File: config.mk
export PLATFORM = asap7
export DESIGN_NAME = alloc_port
export DESIGN_NICKNAME = d
export VERILOG_FILES = /design/src/rtl/alloc_port.sv
export SDC_FILE = /design/constraint.sdc
export NUM_CORES = 1
export LEC_CHECK = 0
export CAP_MARGIN = 0
export CORE_MARGIN = 1
export CORE_UTILIZATION = 44
export CORNER = WC
export DETAILED_ROUTE_END_ITERATION = 10
export DONT_BUFFER_PORTS = 1
export GPL_TIMING_DRIVEN = 0
export MAX_ROUTING_LAYER = M5
export PLACE_DENSITY = 0.61
export SYNTH_ARGS = -nofsm -noshare
export SYNTH_HDL_FRONTEND = slang
export SYNTH_SLANG_ARGS = --single-unit
File: constraint.sdc
# times in ps, capacitances in fF
create_clock -name i_clk -period 775 [get_ports i_clk]
set_clock_uncertainty 20 [all_clocks]
set_input_delay 155 -clock i_clk [delete_from_list [all_inputs] [get_ports i_clk]]
set_output_delay 155 -clock i_clk [all_outputs]
set_load 2 [all_outputs]
File: src/rtl/alloc_port.sv
// Client front-end for the linked-memory allocator: queues rd/wr/alloc/free requests,
// range-checks them, issues one op per cycle and returns in-order responses.
module alloc_port #(
  parameter int          REQ_DEPTH = 4,
  parameter int          RSP_DEPTH = 4,
  parameter logic [15:0] BASE      = 16'h5000,
  parameter int          RAM_SIZE  = 256
) (
  input  logic        i_clk,
  input  logic        i_rst_n,
  input  logic        i_req_valid,
  output logic        o_req_ready,
  input  logic [1:0]  i_req_op,
  input  logic [15:0] i_req_addr,
  input  logic [15:0] i_req_data,
  output logic        o_rsp_valid,
  input  logic        i_rsp_ready,
  output logic [15:0] o_rsp_data,
  output logic        o_rsp_err,
  output logic        o_idle,
  output logic        o_al,
  output logic [15:0] o_adata,
  output logic        o_fr,
  output logic [15:0] o_faddr,
  output logic        o_wr,
  output logic [15:0] o_waddr,
  output logic [15:0] o_wdata,
  output logic        o_rd,
  output logic [15:0] o_raddr,
  input  logic [15:0] i_aaddr,
  input  logic [15:0] i_rdata
);

  typedef enum logic [1:0] {
    OP_RD = 2'b00,
    OP_WR = 2'b01,
    OP_AL = 2'b10,
    OP_FR = 2'b11
  } op_e;

  typedef struct packed {
    op_e         op;
    logic [15:0] addr;
    logic [15:0] data;
  } req_t;

  typedef struct packed {
    logic [15:0] data;
    logic        err;
  } rsp_t;

  typedef struct packed {
    logic        vld;
    op_e         op;
    logic        err;
    logic [15:0] addr;
  } flight_t;

  localparam int QAW = $clog2(REQ_DEPTH);
  localparam int SAW = $clog2(RSP_DEPTH);
  localparam int QCW = QAW + 1;
  localparam int SCW = SAW + 2;
  localparam logic [QCW-1:0] REQ_FULL    = QCW'(REQ_DEPTH);
  localparam logic [SCW-1:0] RSP_CREDITS = SCW'(RSP_DEPTH);
  localparam logic [16:0]    ADDR_LO     = {1'b0, BASE};
  localparam logic [16:0]    ADDR_HI     = ADDR_LO + 17'(RAM_SIZE);

  // ---------------- request FIFO ----------------
  req_t           req_mem [REQ_DEPTH];
  logic [QAW-1:0] req_wr_ptr, req_rd_ptr;
  logic [QCW-1:0] req_count;
  logic           req_accept;
  req_t           head;

  // ---------------- in-flight / response FIFO ----------------
  flight_t        flight;
  rsp_t           rsp_mem [RSP_DEPTH];
  logic [SAW-1:0] rsp_wr_ptr, rsp_rd_ptr;
  logic [SAW:0]   rsp_count;
  logic           rsp_push, rsp_pop;
  rsp_t           rsp_in;

  logic           in_range, head_err, credit_ok, issue;
  logic [SCW-1:0] credits_used;

  assign o_req_ready = (req_count < REQ_FULL);
  assign req_accept  = i_req_valid && o_req_ready;
  assign head        = req_mem[req_rd_ptr];

  always_ff @(posedge i_clk or negedge i_rst_n) begin
    if (!i_rst_n) begin
      req_wr_ptr <= '0;
      req_rd_ptr <= '0;
      req_count  <= '0;
    end else begin
      if (req_accept) req_wr_ptr <= req_wr_ptr + 1'b1;
      if (issue)      req_rd_ptr <= req_rd_ptr + 1'b1;
      case ({req_accept, issue})
        2'b10:   req_count <= req_count + 1'b1;
        2'b01:   req_count <= req_count - 1'b1;
        default: req_count <= req_count;
      endcase
    end
  end

  // NOTE: FIFO storage is not reset; validity comes from the reset counters, and
  // leaving the array out of the reset lets it map onto plain RAM/flops.
  always_ff @(posedge i_clk) begin
    if (req_accept) req_mem[req_wr_ptr] <= '{op: op_e'(i_req_op), addr: i_req_addr, data: i_req_data};
  end

  // Credit rule: every issued op already owns a response slot, so capture never overflows.
  assign credits_used = SCW'(rsp_count) + SCW'(flight.vld);
  assign credit_ok    = (credits_used < RSP_CREDITS);
  assign issue        = (req_count != '0) && credit_ok;

  assign in_range = ({1'b0, head.addr} >= ADDR_LO) && ({1'b0, head.addr} < ADDR_HI);
  assign head_err = (head.op != OP_AL) && !in_range;

  // NOTE: every output of this block gets a default first so no path infers a latch.
  always_comb begin
    o_rd    = 1'b0;
    o_wr    = 1'b0;
    o_al    = 1'b0;
    o_fr    = 1'b0;
    o_raddr = '0;
    o_waddr = '0;
    o_wdata = '0;
    o_adata = '0;
    o_faddr = '0;
    if (issue && !head_err) begin
      unique case (head.op)
        OP_RD: begin o_rd = 1'b1; o_raddr = head.addr; end
        OP_WR: begin o_wr = 1'b1; o_waddr = head.addr; o_wdata = head.data; end
        OP_AL: begin o_al = 1'b1; o_adata = head.data; end
        OP_FR: begin o_fr = 1'b1; o_faddr = head.addr; end
      endcase
    end
  end

  // Rejected ops still travel through the in-flight stage to keep responses in order.
  always_ff @(posedge i_clk or negedge i_rst_n) begin
    if (!i_rst_n) begin
      flight <= '0;
    end else begin
      flight.vld <= issue;
      if (issue) begin
        flight.op   <= head.op;
        flight.err  <= head_err;
        flight.addr <= head.addr;
      end
    end
  end

  always_comb begin
    rsp_in     = '0;
    rsp_in.err = flight.err;
    if (!flight.err) begin
      unique case (flight.op)
        OP_RD:   rsp_in.data = i_rdata;
        OP_AL:   rsp_in.data = i_aaddr;
        default: rsp_in.data = flight.addr;
      endcase
    end
  end

  assign rsp_push = flight.vld;
  assign rsp_pop  = o_rsp_valid && i_rsp_ready;

  always_ff @(posedge i_clk or negedge i_rst_n) begin
    if (!i_rst_n) begin
      rsp_wr_ptr <= '0;
      rsp_rd_ptr <= '0;
      rsp_count  <= '0;
    end else begin
      if (rsp_push) rsp_wr_ptr <= rsp_wr_ptr + 1'b1;
      if (rsp_pop)  rsp_rd_ptr <= rsp_rd_ptr + 1'b1;
      case ({rsp_push, rsp_pop})
        2'b10:   rsp_count <= rsp_count + 1'b1;
        2'b01:   rsp_count <= rsp_count - 1'b1;
        default: rsp_count <= rsp_count;
      endcase
    end
  end

  always_ff @(posedge i_clk) begin
    if (rsp_push) rsp_mem[rsp_wr_ptr] <= rsp_in;
  end

  // Head fields are gated so the outputs read zero whenever no response is presented.
  assign o_rsp_valid = (rsp_count != '0);
  assign o_rsp_data  = o_rsp_valid ? rsp_mem[rsp_rd_ptr].data : 16'h0000;
  assign o_rsp_err   = o_rsp_valid ? rsp_mem[rsp_rd_ptr].err  : 1'b0;
  assign o_idle      = (req_count == '0) && (rsp_count == '0) && !flight.vld;

endmodule

==> results of run 1 <==
-- timing repair --
action | CTS | global route
endpoints found under the setup margin | 66 | 65
hold endpoints to repair | 169 | 1
setup buffers | 14 | 12
pin swaps | 7 | 7
cloned | 1 | 2
resized for setup | 58 | 37
hold buffers | 35 | 1
-- placed cells by master (no fill, tap or decap), types with 10 or more instances in the layout --
master,count
AND3x1,10
NAND2x1,145
OAI21x1,28
DFFHQNx1,204
BUFx8,28
OR3x1,11
AND4x2,32
BUFx3,14
OR2x2,25
TIELOx1,18
TIEHIx1,34
OA21x2,88
BUFx2,166
AND3x4,10
AO21x1,183
OA211x2,100
BUFx6f,17
DFFASRHQNx1,34
AND2x4,20
INVx1,125
NOR2x1,153
-- synthesized netlist by cell type, drive strengths merged (2+ instances only) --
cell type | n | share of area
OA221 | 2 | 0.0027
BUF | 130 | 0.058
AO211 | 6 | 0.0081
AOI211 | 5 | 0.0051
INV | 127 | 0.032
AND2 | 29 | 0.015
AOI21 | 5 | 0.0034
AO21 | 187 | 0.095
OR3 | 12 | 0.0061
DFFASRHQN | 34 | 0.075
NAND2 | 146 | 0.074
AND3 | 20 | 0.010
XOR2 | 4 | 0.0037
XNOR2 | 8 | 0.0074
OA21 | 88 | 0.052
OA211 | 100 | 0.068
AND4 | 36 | 0.024
NOR2 | 155 | 0.079
OAI21 | 28 | 0.019
OR2 | 25 | 0.013
DFFHQN | 204 | 0.34
-- layer usage --
layer	track usage	vias up	share of wire
M1	-	4728	-
M2	0.243	6670	0.40
M3	0.207	666	0.47
M4	0.0376	181	0.098
M5	0.0237	0	0.038
M6	-	0	0
M7	-	-	0
-- worst paths after layout --
kind / cells past startpoint / slack, ps / from / end
min reg2reg: 1 / 67 / flight[11] / flight[11]
max: 9 / -36 / req_rd_ptr[0] / o_wdata[10]
min in group asynchronous: 1 / 23 / i_rst_n / flight[11]
max in group asynchronous: 1 / 652 / i_rst_n / rsp_wr_ptr[1]
min: 2 / 20 / i_req_addr[1] / req_mem[1][17]
max reg2reg: 6 / 220 / req_count[2] / req_mem[3][18]
-- flip-flops by register name, summed over array words and instances (netlist names) --
| signal | cells |
|---|---|
| flight | 19 |
| req_count | 3 |
| req_mem | 136 |
| req_rd_ptr | 2 |
| req_wr_ptr | 2 |
| rsp_count | 3 |
| rsp_mem | 68 |
| rsp_push | 1 |
| rsp_rd_ptr | 2 |
| rsp_wr_ptr | 2 |
-- metrics by stage --
step	cell area [sq um]	util	setup slack [ps]
3_5_place_dp	179	0.459	54.1
5_1_grt	197	0.505	-60.5
6_report	197	0.505	-36.3
3_3_place_gp	179	0.459	51.5
4_1_cts	194	0.497	-39.7
2_1_floorplan	175	-	120
-- power breakdown --
group	total [mW]	switching, mW	internal, mW	leakage (nW)
Combinational	0.988	0.490	0.497	1470
Sequential	0.657	0.105	0.551	703
Clock	0.260	0.103	0.157	153
Total	1.91	0.698	1.20	2330
-- critical path: stages (launching register included) --
cell and delay, ps:
DFFASRHQNx1 88, BUFx6f 39, BUFx12f 30, AND2x4 26, AO211x2 36, AND4x1 50
AND5x2 80, BUFx6f 43, BUFx12f 28, AND4x2 58
-- area by class of cell --
class / count / share of cell area
Buffer: 130 / 0.0550
Clock buffer: 55 / 0.0424
Clock inverter: 1 / 0.000223
Inverter: 127 / 0.0286
Multi-Input combinational cell: 861 / 0.443
Sequential cell: 238 / 0.368
Tap cell: 146 / 0.0217
Tie cell: 52 / 0.0116
Timing Repair Buffer: 65 / 0.0295
-- logic make-up (layout without fill, tap and decap cells) --
| kind of cell | after synthesis | in the layout | synth area share |
|---|---|---|---|
| flip-flops | 238 | 238 | 0.420 |
| XOR/XNOR | 12 | 12 | 0.0112 |
| buffers and inverters | 257 | 378 | 0.0900 |
| AO/OA/AOI/OAI | 422 | 422 | 0.254 |
| other | 2 | 52 | 0.000507 |
| AND/OR/NAND/NOR | 427 | 427 | 0.225 |
==> results.md, run 1 <==
- Outcome: finished, violations left
- Failing checks: setup timing
- Sequential Area: 72.4 sq um
- GRT Total Usage: 0.136
- Share of layout cells above drive strength 1: 0.371
- Max cap viols: 0
- Setup CP Type: reg2out
- Vias in the first global route: 11.1k
- Maximum vdd ir drop: 3.20 mV
- Tcrit/Tclk final: 1.05
- First-pass GRT wire length: 6.31 mm
- Syn_area_per_cell: 0.127 sq um
- Post-Synthesis Cells: 1,358
- Nets@finish: 1,575
- Hold Path Class: in2reg
- Clk buf depth: 3
- Crit end category: output port
- Diode count: 0
- Power Density: 9690 nW/um^2
- Slew HR: 0.281
- Synth async-reset ratio: 0.143
- I/O pins: 174
- Final hold viol count: 0
- Setup_tns: -1276 ps
- Clock root cell: BUFx4
- Core Rows: 73
- Residual DRC: 0
- Initial Util: 0.443
- Num CTS Buffers: 30
- Detailed placement HPWL: 3.05 mm
- Startpoint types: flip-flop
- Worst-path fanout max: 10
- Die Ht: 21.8 um
- Hold Slack: 19.5 ps
- Drt first pass iters: 4
- Worst setup margin: -36.3 ps
- Clock transition at path regs: 24 ps
- RSZ-0062 raised after global routing: true
- Port bufs: 0
- Remaining Overflow, GRT: 0
- Worst-Margin Slew: 230 ps
- Max-slew violation count: 0
- Routed wire length: 4.24 mm
- Yosys cell types: 34
- Yosys reg bits: 238
- Tot Pwr: 1.91 mW
- Antenna viol nets, final: 0
- Num Clock Sinks: 238
- Max H-tree Level: 1
- Via count: 12.2k
- YS warnings: 1
- Wl on M2: 1.68 mm
- First DRT Iteration DRCs: 288
- Layout area overhead: 14.0%
- Die area: 475 sq um
- Synthesized area: 172 sq um
- Die X: 21.8 um
- Final Instance Count excl. Fillers: 1,675
- Core Box Area: 390 sq um
- Post-synth top flop: DFFHQNx1
- Leakage power total: 2330 nW
- Worst endpoint data arrival time: 636 ps
- Routed M3 length: 1.98 mm
- Critical Path RT: 600 ps
- Register area share after synthesis: 0.420
- Maximum number of pins on one net before global-route repair: 35
- Worst-skew pair later-pin latency: 153 ps
- Routed wire length on M4: 415 um
- Via density: 7.31
- Highest Clock Rate: 1.23 GHz
- Gpl congestion: 0.619
- Average wire per standard cell: 2.53 um
- Area of the multi-input gates: 87.0 sq um
- CTS tree: done
- Fillers: 2,113
- Minimum clock period: 811 ps
- Setup-failing EPs final: 47
- Dpl cells: 1,554
Note: power is estimated with default switching activity, not from simulation.
==> inputs of run 2 (changes only) <==
--- a/config.mk
+++ b/config.mk
@@ -13,7 +13,7 @@
 export DONT_BUFFER_PORTS = 1
 export GPL_TIMING_DRIVEN = 0
 export MAX_ROUTING_LAYER = M5
-export PLACE_DENSITY = 0.61
+export PLACE_DENSITY = 0.68
 export SYNTH_ARGS = -nofsm -noshare
 export SYNTH_HDL_FRONTEND = slang
 export SYNTH_SLANG_ARGS = --single-unit
==> run 2 against run 1 <==
  * The flow still finishes with violations (setup timing)
  * Register-to-register slack gained 4 ps
  * Combinational power shrank 3.1%
  * Cell area shrank 1.4%
  * Power shrank 1.8%
  * Clock power is essentially flat
  * Die area is the same
  * Worst setup slack gained 8.4 ps
  * First-iteration DRC count shrank 18%
  * Sequential power is essentially flat
  * Non-clock buffer count shrank 10
  * Largest power group unchanged
==> results.md, run 2 (synthesized netlist as in run 1, its figures left out) <==
- Hold Path Class: in2reg
- Reg2reg setup slack: 224 ps
- Num CTS Buffers: 29
- Critical path's top delay family: simple AND/OR/NAND/NOR gates
- Post-Place Cell Area: 179 sq um
- Clock root cell: BUFx4
- Setup-failing EPs final: 44
- GRT Total Usage: 0.135
- Worst-skew pair later-pin latency: 147 ps
- Slew HR: 0.250
- Final hold viol count: 0
- Max-slew violation count: 0
- Critical Path RT: 600 ps
- Regs by FF count: req_mem x136, rsp_mem x68, flight x19
- Cell area after layout: 194 sq um
- Hold Startpoint: i_req_addr[1]
- Via density: 7.42
- Tcrit/Tclk final: 1.04
- Routed wire length: 4.22 mm
- Max cap viols: 0
- Setup CP Type: reg2out
- Worst-path fanout max: 5
- Worst-Margin Slew: 240 ps
- Endpoint, Worst Hold: req_mem[2][17]
- Most common cell after layout, fill and taps aside: DFFHQNx1
- Nets@finish: 1,565
- Gpl congestion: 0.632
- Maximum number of pins on one net before global-route repair: 35
- R2R Path Start: req_count[2]
- Clock transition at path regs: 23 ps
- Die X: 21.8 um
- Worst endpoint data arrival time: 628 ps
- Remaining Overflow, GRT: 0
- Start point of the critical path: req_rd_ptr[0]
- Power Density: 9660 nW/um^2
- Leakage power total: 2260 nW
- Crit end category: output port
- Worst setup margin: -27.9 ps
- Layout area overhead: 12.4%
- Hold path depth: 3
- Setup_tns: -974 ps
- Num Clock Sinks: 238
- CTS tree: done
- Residual DRC: 0
- Clk buf depth: 3
- Worst flop-to-flop path endpoint: req_mem[3][17]
- RSZ-0062 raised after global routing: true
- Detailed placement HPWL: 3.03 mm
- Highest Clock Rate: 1.25 GHz
- Core Box Area: 390 sq um
- Critical path's largest stage delay: 94 ps
- Cells on worst reg2reg path: 6
- Most used cell, CP: BUFx6f
- I/O pins: 174
- Initial Util: 0.443
- Max FFs per register: 136
- Die Ht: 21.8 um
- Startpoint types: flip-flop
- Maximum vdd ir drop: 3.21 mV
- Antenna viol nets, final: 0
- Critical path buffers and inverters: 5
- Average wire per standard cell: 2.53 um
- First DRT Iteration DRCs: 236
- Outcome: finished, violations left
- Core Rows: 73
- Minimum clock period: 803 ps
- Via count: 12.3k
- Port bufs: 0
- Crit path cell chain: BUFx6f, BUFx6f, INVx6, AO211x2, AND4x1, AND5x2, BUFx6f, BUFx3, AND4x2
- Die area: 475 sq um
- Crit-path slowest cell: DFFASRHQNx1
- Max H-tree Level: 1
- DP Worst Slack: 59.8 ps
- Failing checks: setup timing
- Commonest non-fill, non-tap cells in the layout: DFFHQNx1, AO21x1, NOR2x1
- First-pass GRT wire length: 6.29 mm
- Diode count: 0
- Drt first pass iters: 4
- Critical path depth: 9
- Vias in the first global route: 11.2k
- Largest register by flop count: req_mem
- Share of layout cells above drive strength 1: 0.364
[run 2: changes by cell type in the layout (fill, tap and decap cells not counted), sizes merged]
cell | before | now
BUF | 250 | 236
INV | 128 | 130
[run 2: worst max-delay path by stage]
stage	endpoint	slack (ps)
2_1_floorplan	o_faddr[12]	120
3_3_place_gp	o_waddr[12]	56
3_5_place_dp	o_waddr[12]	60
4_1_cts	o_waddr[4]	-27
5_1_grt	o_wdata[7]	-49
6_report	o_faddr[4]	-28
[run 2: tightest hold or removal path: stages]
cell and delay [ps]:
INVx1 8, NAND2x1 12, OA21x2 23
[run 2: metal layers]
metal  routed length, um  up-vias  track usage
M1                     -     4706            -
M2                  1600     6666        0.237
M7                     0        -            -
M4                   468      165       0.0353
M6                     0        0            -
M5                   159        0       0.0225
M3                  1990      804        0.211
[run 2: area by class of cell]
cell class | instances | area, sq um
fill | 2007 | 196
multi-input combinational | 861 | 85.2
sequential | 238 | 72.4
buffer | 130 | 11.2
clock buffer | 51 | 8.11
inverter | 127 | 5.66
timing repair buffer | 55 | 4.55
tap | 146 | 4.26
tie | 52 | 2.27
clock inverter | 2 | 0.117
timing repair inverter | 1 | 0.0875
[run 2: per-stage QoR]
step           hold WS (ps)   util  power [mW]  cells
6_report               10.9  0.498        1.87   1663
5_1_grt                2.10  0.498        1.93   1663
4_1_cts                5.99  0.496        1.86   1661
3_5_place_dp           68.6  0.459        1.58   1554
3_3_place_gp           67.2  0.459        1.57   1554
2_1_floorplan          63.9      -        1.44   1408
[run 2: what timing repair did]
item,in CTS,in global routing
endpoints found under the setup margin,66,64
pin swaps,8,3
gates cloned,3,0
setup buffers,16,2
hold buffers,35,0
hold endpoints to repair,169,0
gates resized for setup,55,15
[run 2: power breakdown]
group / total, mW / internal (mW) / switching, mW
Sequential: 0.658 / 0.551 / 0.106
Clock: 0.257 / 0.155 / 0.102
Combinational: 0.957 / 0.474 / 0.482
Total: 1.87 / 1.18 / 0.689
==> inputs of run 3 (changes only) <==
--- a/config.mk
+++ b/config.mk
@@ -6,6 +6,8 @@
 export NUM_CORES = 1
 export LEC_CHECK = 0
 export CAP_MARGIN = 0
+export CELL_PAD_IN_SITES_DETAIL_PLACEMENT = 1
+export CELL_PAD_IN_SITES_GLOBAL_PLACEMENT = 1
 export CORE_MARGIN = 1
 export CORE_UTILIZATION = 44
 export CORNER = WC
@@ -13,7 +15,7 @@
 export DONT_BUFFER_PORTS = 1
 export GPL_TIMING_DRIVEN = 0
 export MAX_ROUTING_LAYER = M5
-export PLACE_DENSITY = 0.68
+export PLACE_DENSITY = 0.71
 export SYNTH_ARGS = -nofsm -noshare
 export SYNTH_HDL_FRONTEND = slang
 export SYNTH_SLANG_ARGS = --single-unit
==> run 3 against run 2 <==
  * Critical endpoint is now o_waddr[0]
  * Clock power shrank 8.2%
  * Sequential share of layout area shrank 0.073 points
  * Largest power group unchanged
  * Via count up 0.79%
  * Combinational power rose by 2.4%
  * Sequential cell count is the same
  * Largest cell class unchanged
  * Non-clock buffer count grew 10
  * The flow still finishes with violations (setup timing)
  * Hold slack better by 11 ps
==> results.md, run 3 (synthesized netlist as in run 1, its figures left out) <==
- Outcome: finished, violations left
- Failing checks: setup timing
- Max-slew violation count: 0
- Largest register by flop count: req_mem
- Nets@finish: 1,576
- Post-Place Cell Area: 179 sq um
- Maximum number of pins on one net before global-route repair: 35
- Worst-skew pair later-pin latency: 149 ps
- Minimum clock period: 806 ps
- Regs by FF count: req_mem x136, rsp_mem x68, flight x19
- Hold Path Class: in2reg
- Port bufs: 0
- Share of layout cells above drive strength 1: 0.367
- Max H-tree Level: 1
- Drt first pass iters: 4
- Layout area overhead: 12.6%
- Setup-failing EPs final: 55
- Core Rows: 73
- Critical path's largest stage delay: 92 ps
- Remaining Overflow, GRT: 0
- Hold Slack: 22.4 ps
- Gpl congestion: 0.624
- Most common cell after layout, fill and taps aside: DFFHQNx1
- Util after Layout: 0.499
- First DRT Iteration DRCs: 181
- Residual DRC: 0
- RSZ-0062 raised after global routing: true
- Tcrit/Tclk final: 1.04
- Power Density: 9650 nW/um^2
- Clk buf depth: 3
- Worst-Margin Slew: 233 ps
- GRT Total Usage: 0.145
- Clock transition at path regs: 25 ps
- Detailed placement HPWL: 3.24 mm
- Num CTS Buffers: 30
- Die X: 21.8 um
- Core Box Area: 390 sq um
- Worst setup margin: -31.1 ps
- Routed wire length: 4.50 mm
- CTS tree: done
- Antenna viol nets, final: 0
- Max cap viols: 0
- First-pass GRT wire length: 6.68 mm
- Crit end category: output port
- Num Clock Sinks: 238
- Clock root cell: BUFx4
- Final hold viol count: 0
- Worst endpoint data arrival time: 631 ps
- Leakage power total: 2270 nW
- Average wire per standard cell: 2.69 um
- Initial Util: 0.443
- Crit path cell chain: BUFx6f, BUFx6f, INVx8, AO211x2, AND4x1, AND5x2, BUFx6f, BUFx12f, AND4x2
- Wl on M2: 1.80 mm
- Commonest non-fill, non-tap cells in the layout: DFFHQNx1, AO21x1, BUFx2
- Setup CP Type: reg2out
- Die Ht: 21.8 um
- Cell area after layout: 194 sq um
- Worst-path fanout max: 10
- Fillers: 2,579
- Tot Pwr: 1.87 mW
- Crit-path slowest cell: DFFASRHQNx1
- Via count: 12.4k
- Maximum vdd ir drop: 2.61 mV
- Highest Clock Rate: 1.24 GHz
- Startpoint types: flip-flop
- Routed wire length on M4: 367 um
- Max FFs per register: 136
- Routed M3 length: 2.18 mm
- Die area: 475 sq um
- Via density: 7.43
- Slew HR: 0.273
- I/O pins: 174
- Setup_tns: -1075 ps
- Diode count: 0
- Critical Path RT: 600 ps
- Most used cell, CP: BUFx6f
- Vias in the first global route: 11.9k
-- run 3: cell count changes in the layout (fill, tap and decap cells not counted), moves of 6 or more --
| cell | before | now |
|---|---|---|
| BUFx6f | 11 | 18 |
| BUFx2 | 152 | 172 |
| BUFx8 | 34 | 28 |
| BUFx3 | 16 | 9 |
-- run 3: routing by layer --
metal,share of wire,global-route usage
M2,0.40,0.255
M3,0.48,0.232
M4,0.082,0.0282
M5,0.035,0.0258
M6,0,-
M7,0,-
-- run 3: worst max-delay path: cells and delay by family (launching register included) --
kind                   cells  cell delay (ps)
AOI/OAI and AO/OA          1               42
buffers and inverters      5              161
DFF                        1               92
and+or+nand+nor            3              180
-- run 3: final cells by class --
| class | count | area (sq um) | area share |
|---|---|---|---|
| plain buffers | 130 | 11.1 | 0.0571 |
| clock buffers | 53 | 7.38 | 0.0380 |
| inverters | 127 | 5.67 | 0.0292 |
| multi-input cells | 861 | 85.4 | 0.440 |
| flip-flops and latches | 238 | 72.4 | 0.373 |
| well taps | 146 | 4.26 | 0.0219 |
| tie cells | 52 | 2.27 | 0.0117 |
| repair buffers | 65 | 5.67 | 0.0292 |
| repair inverters | 1 | 0.0875 | 0.000450 |
-- run 3: repair_timing --
item	4_1_cts	5_1_grt
hold buffers	35	1
endpoints found under the setup margin	66	64
hold endpoints to repair	169	1
resized for setup	52	18
setup buffers	24	3
pin swaps	4	2
cloned	1	2
-- run 3: per-stage QoR --
stage / std cells / setup WS, ps
after global placement: 1554 / 36.9
final: 1673 / -31.1
after global routing: 1673 / -49.1
after CTS: 1667 / -30.1
after detailed placement: 1554 / 41.8
after floorplan: 1408 / 120
-- run 3: path summary, 6_finish.rpt --
kind / start / endpoint / slack [ps] / cells after the start
max: req_rd_ptr[0] / o_waddr[0] / -31 / 9
min: i_rsp_ready / rsp_count[2] / 22 / 3
max reg2reg: req_count[2] / req_mem[3][25] / 220 / 6
min reg2reg: flight[8] / flight[8] / 70 / 1
max in group asynchronous: i_rst_n / flight[12] / 649 / 1
min in group asynchronous: i_rst_n / req_count[2] / 28 / 1
-- run 3: report_power, final --
| group | switching [mW] | leakage [nW] | internal (mW) |
|---|---|---|---|
| clock | 0.101 | 131 | 0.135 |
| sequential | 0.105 | 703 | 0.551 |
| combinational | 0.492 | 1440 | 0.487 |
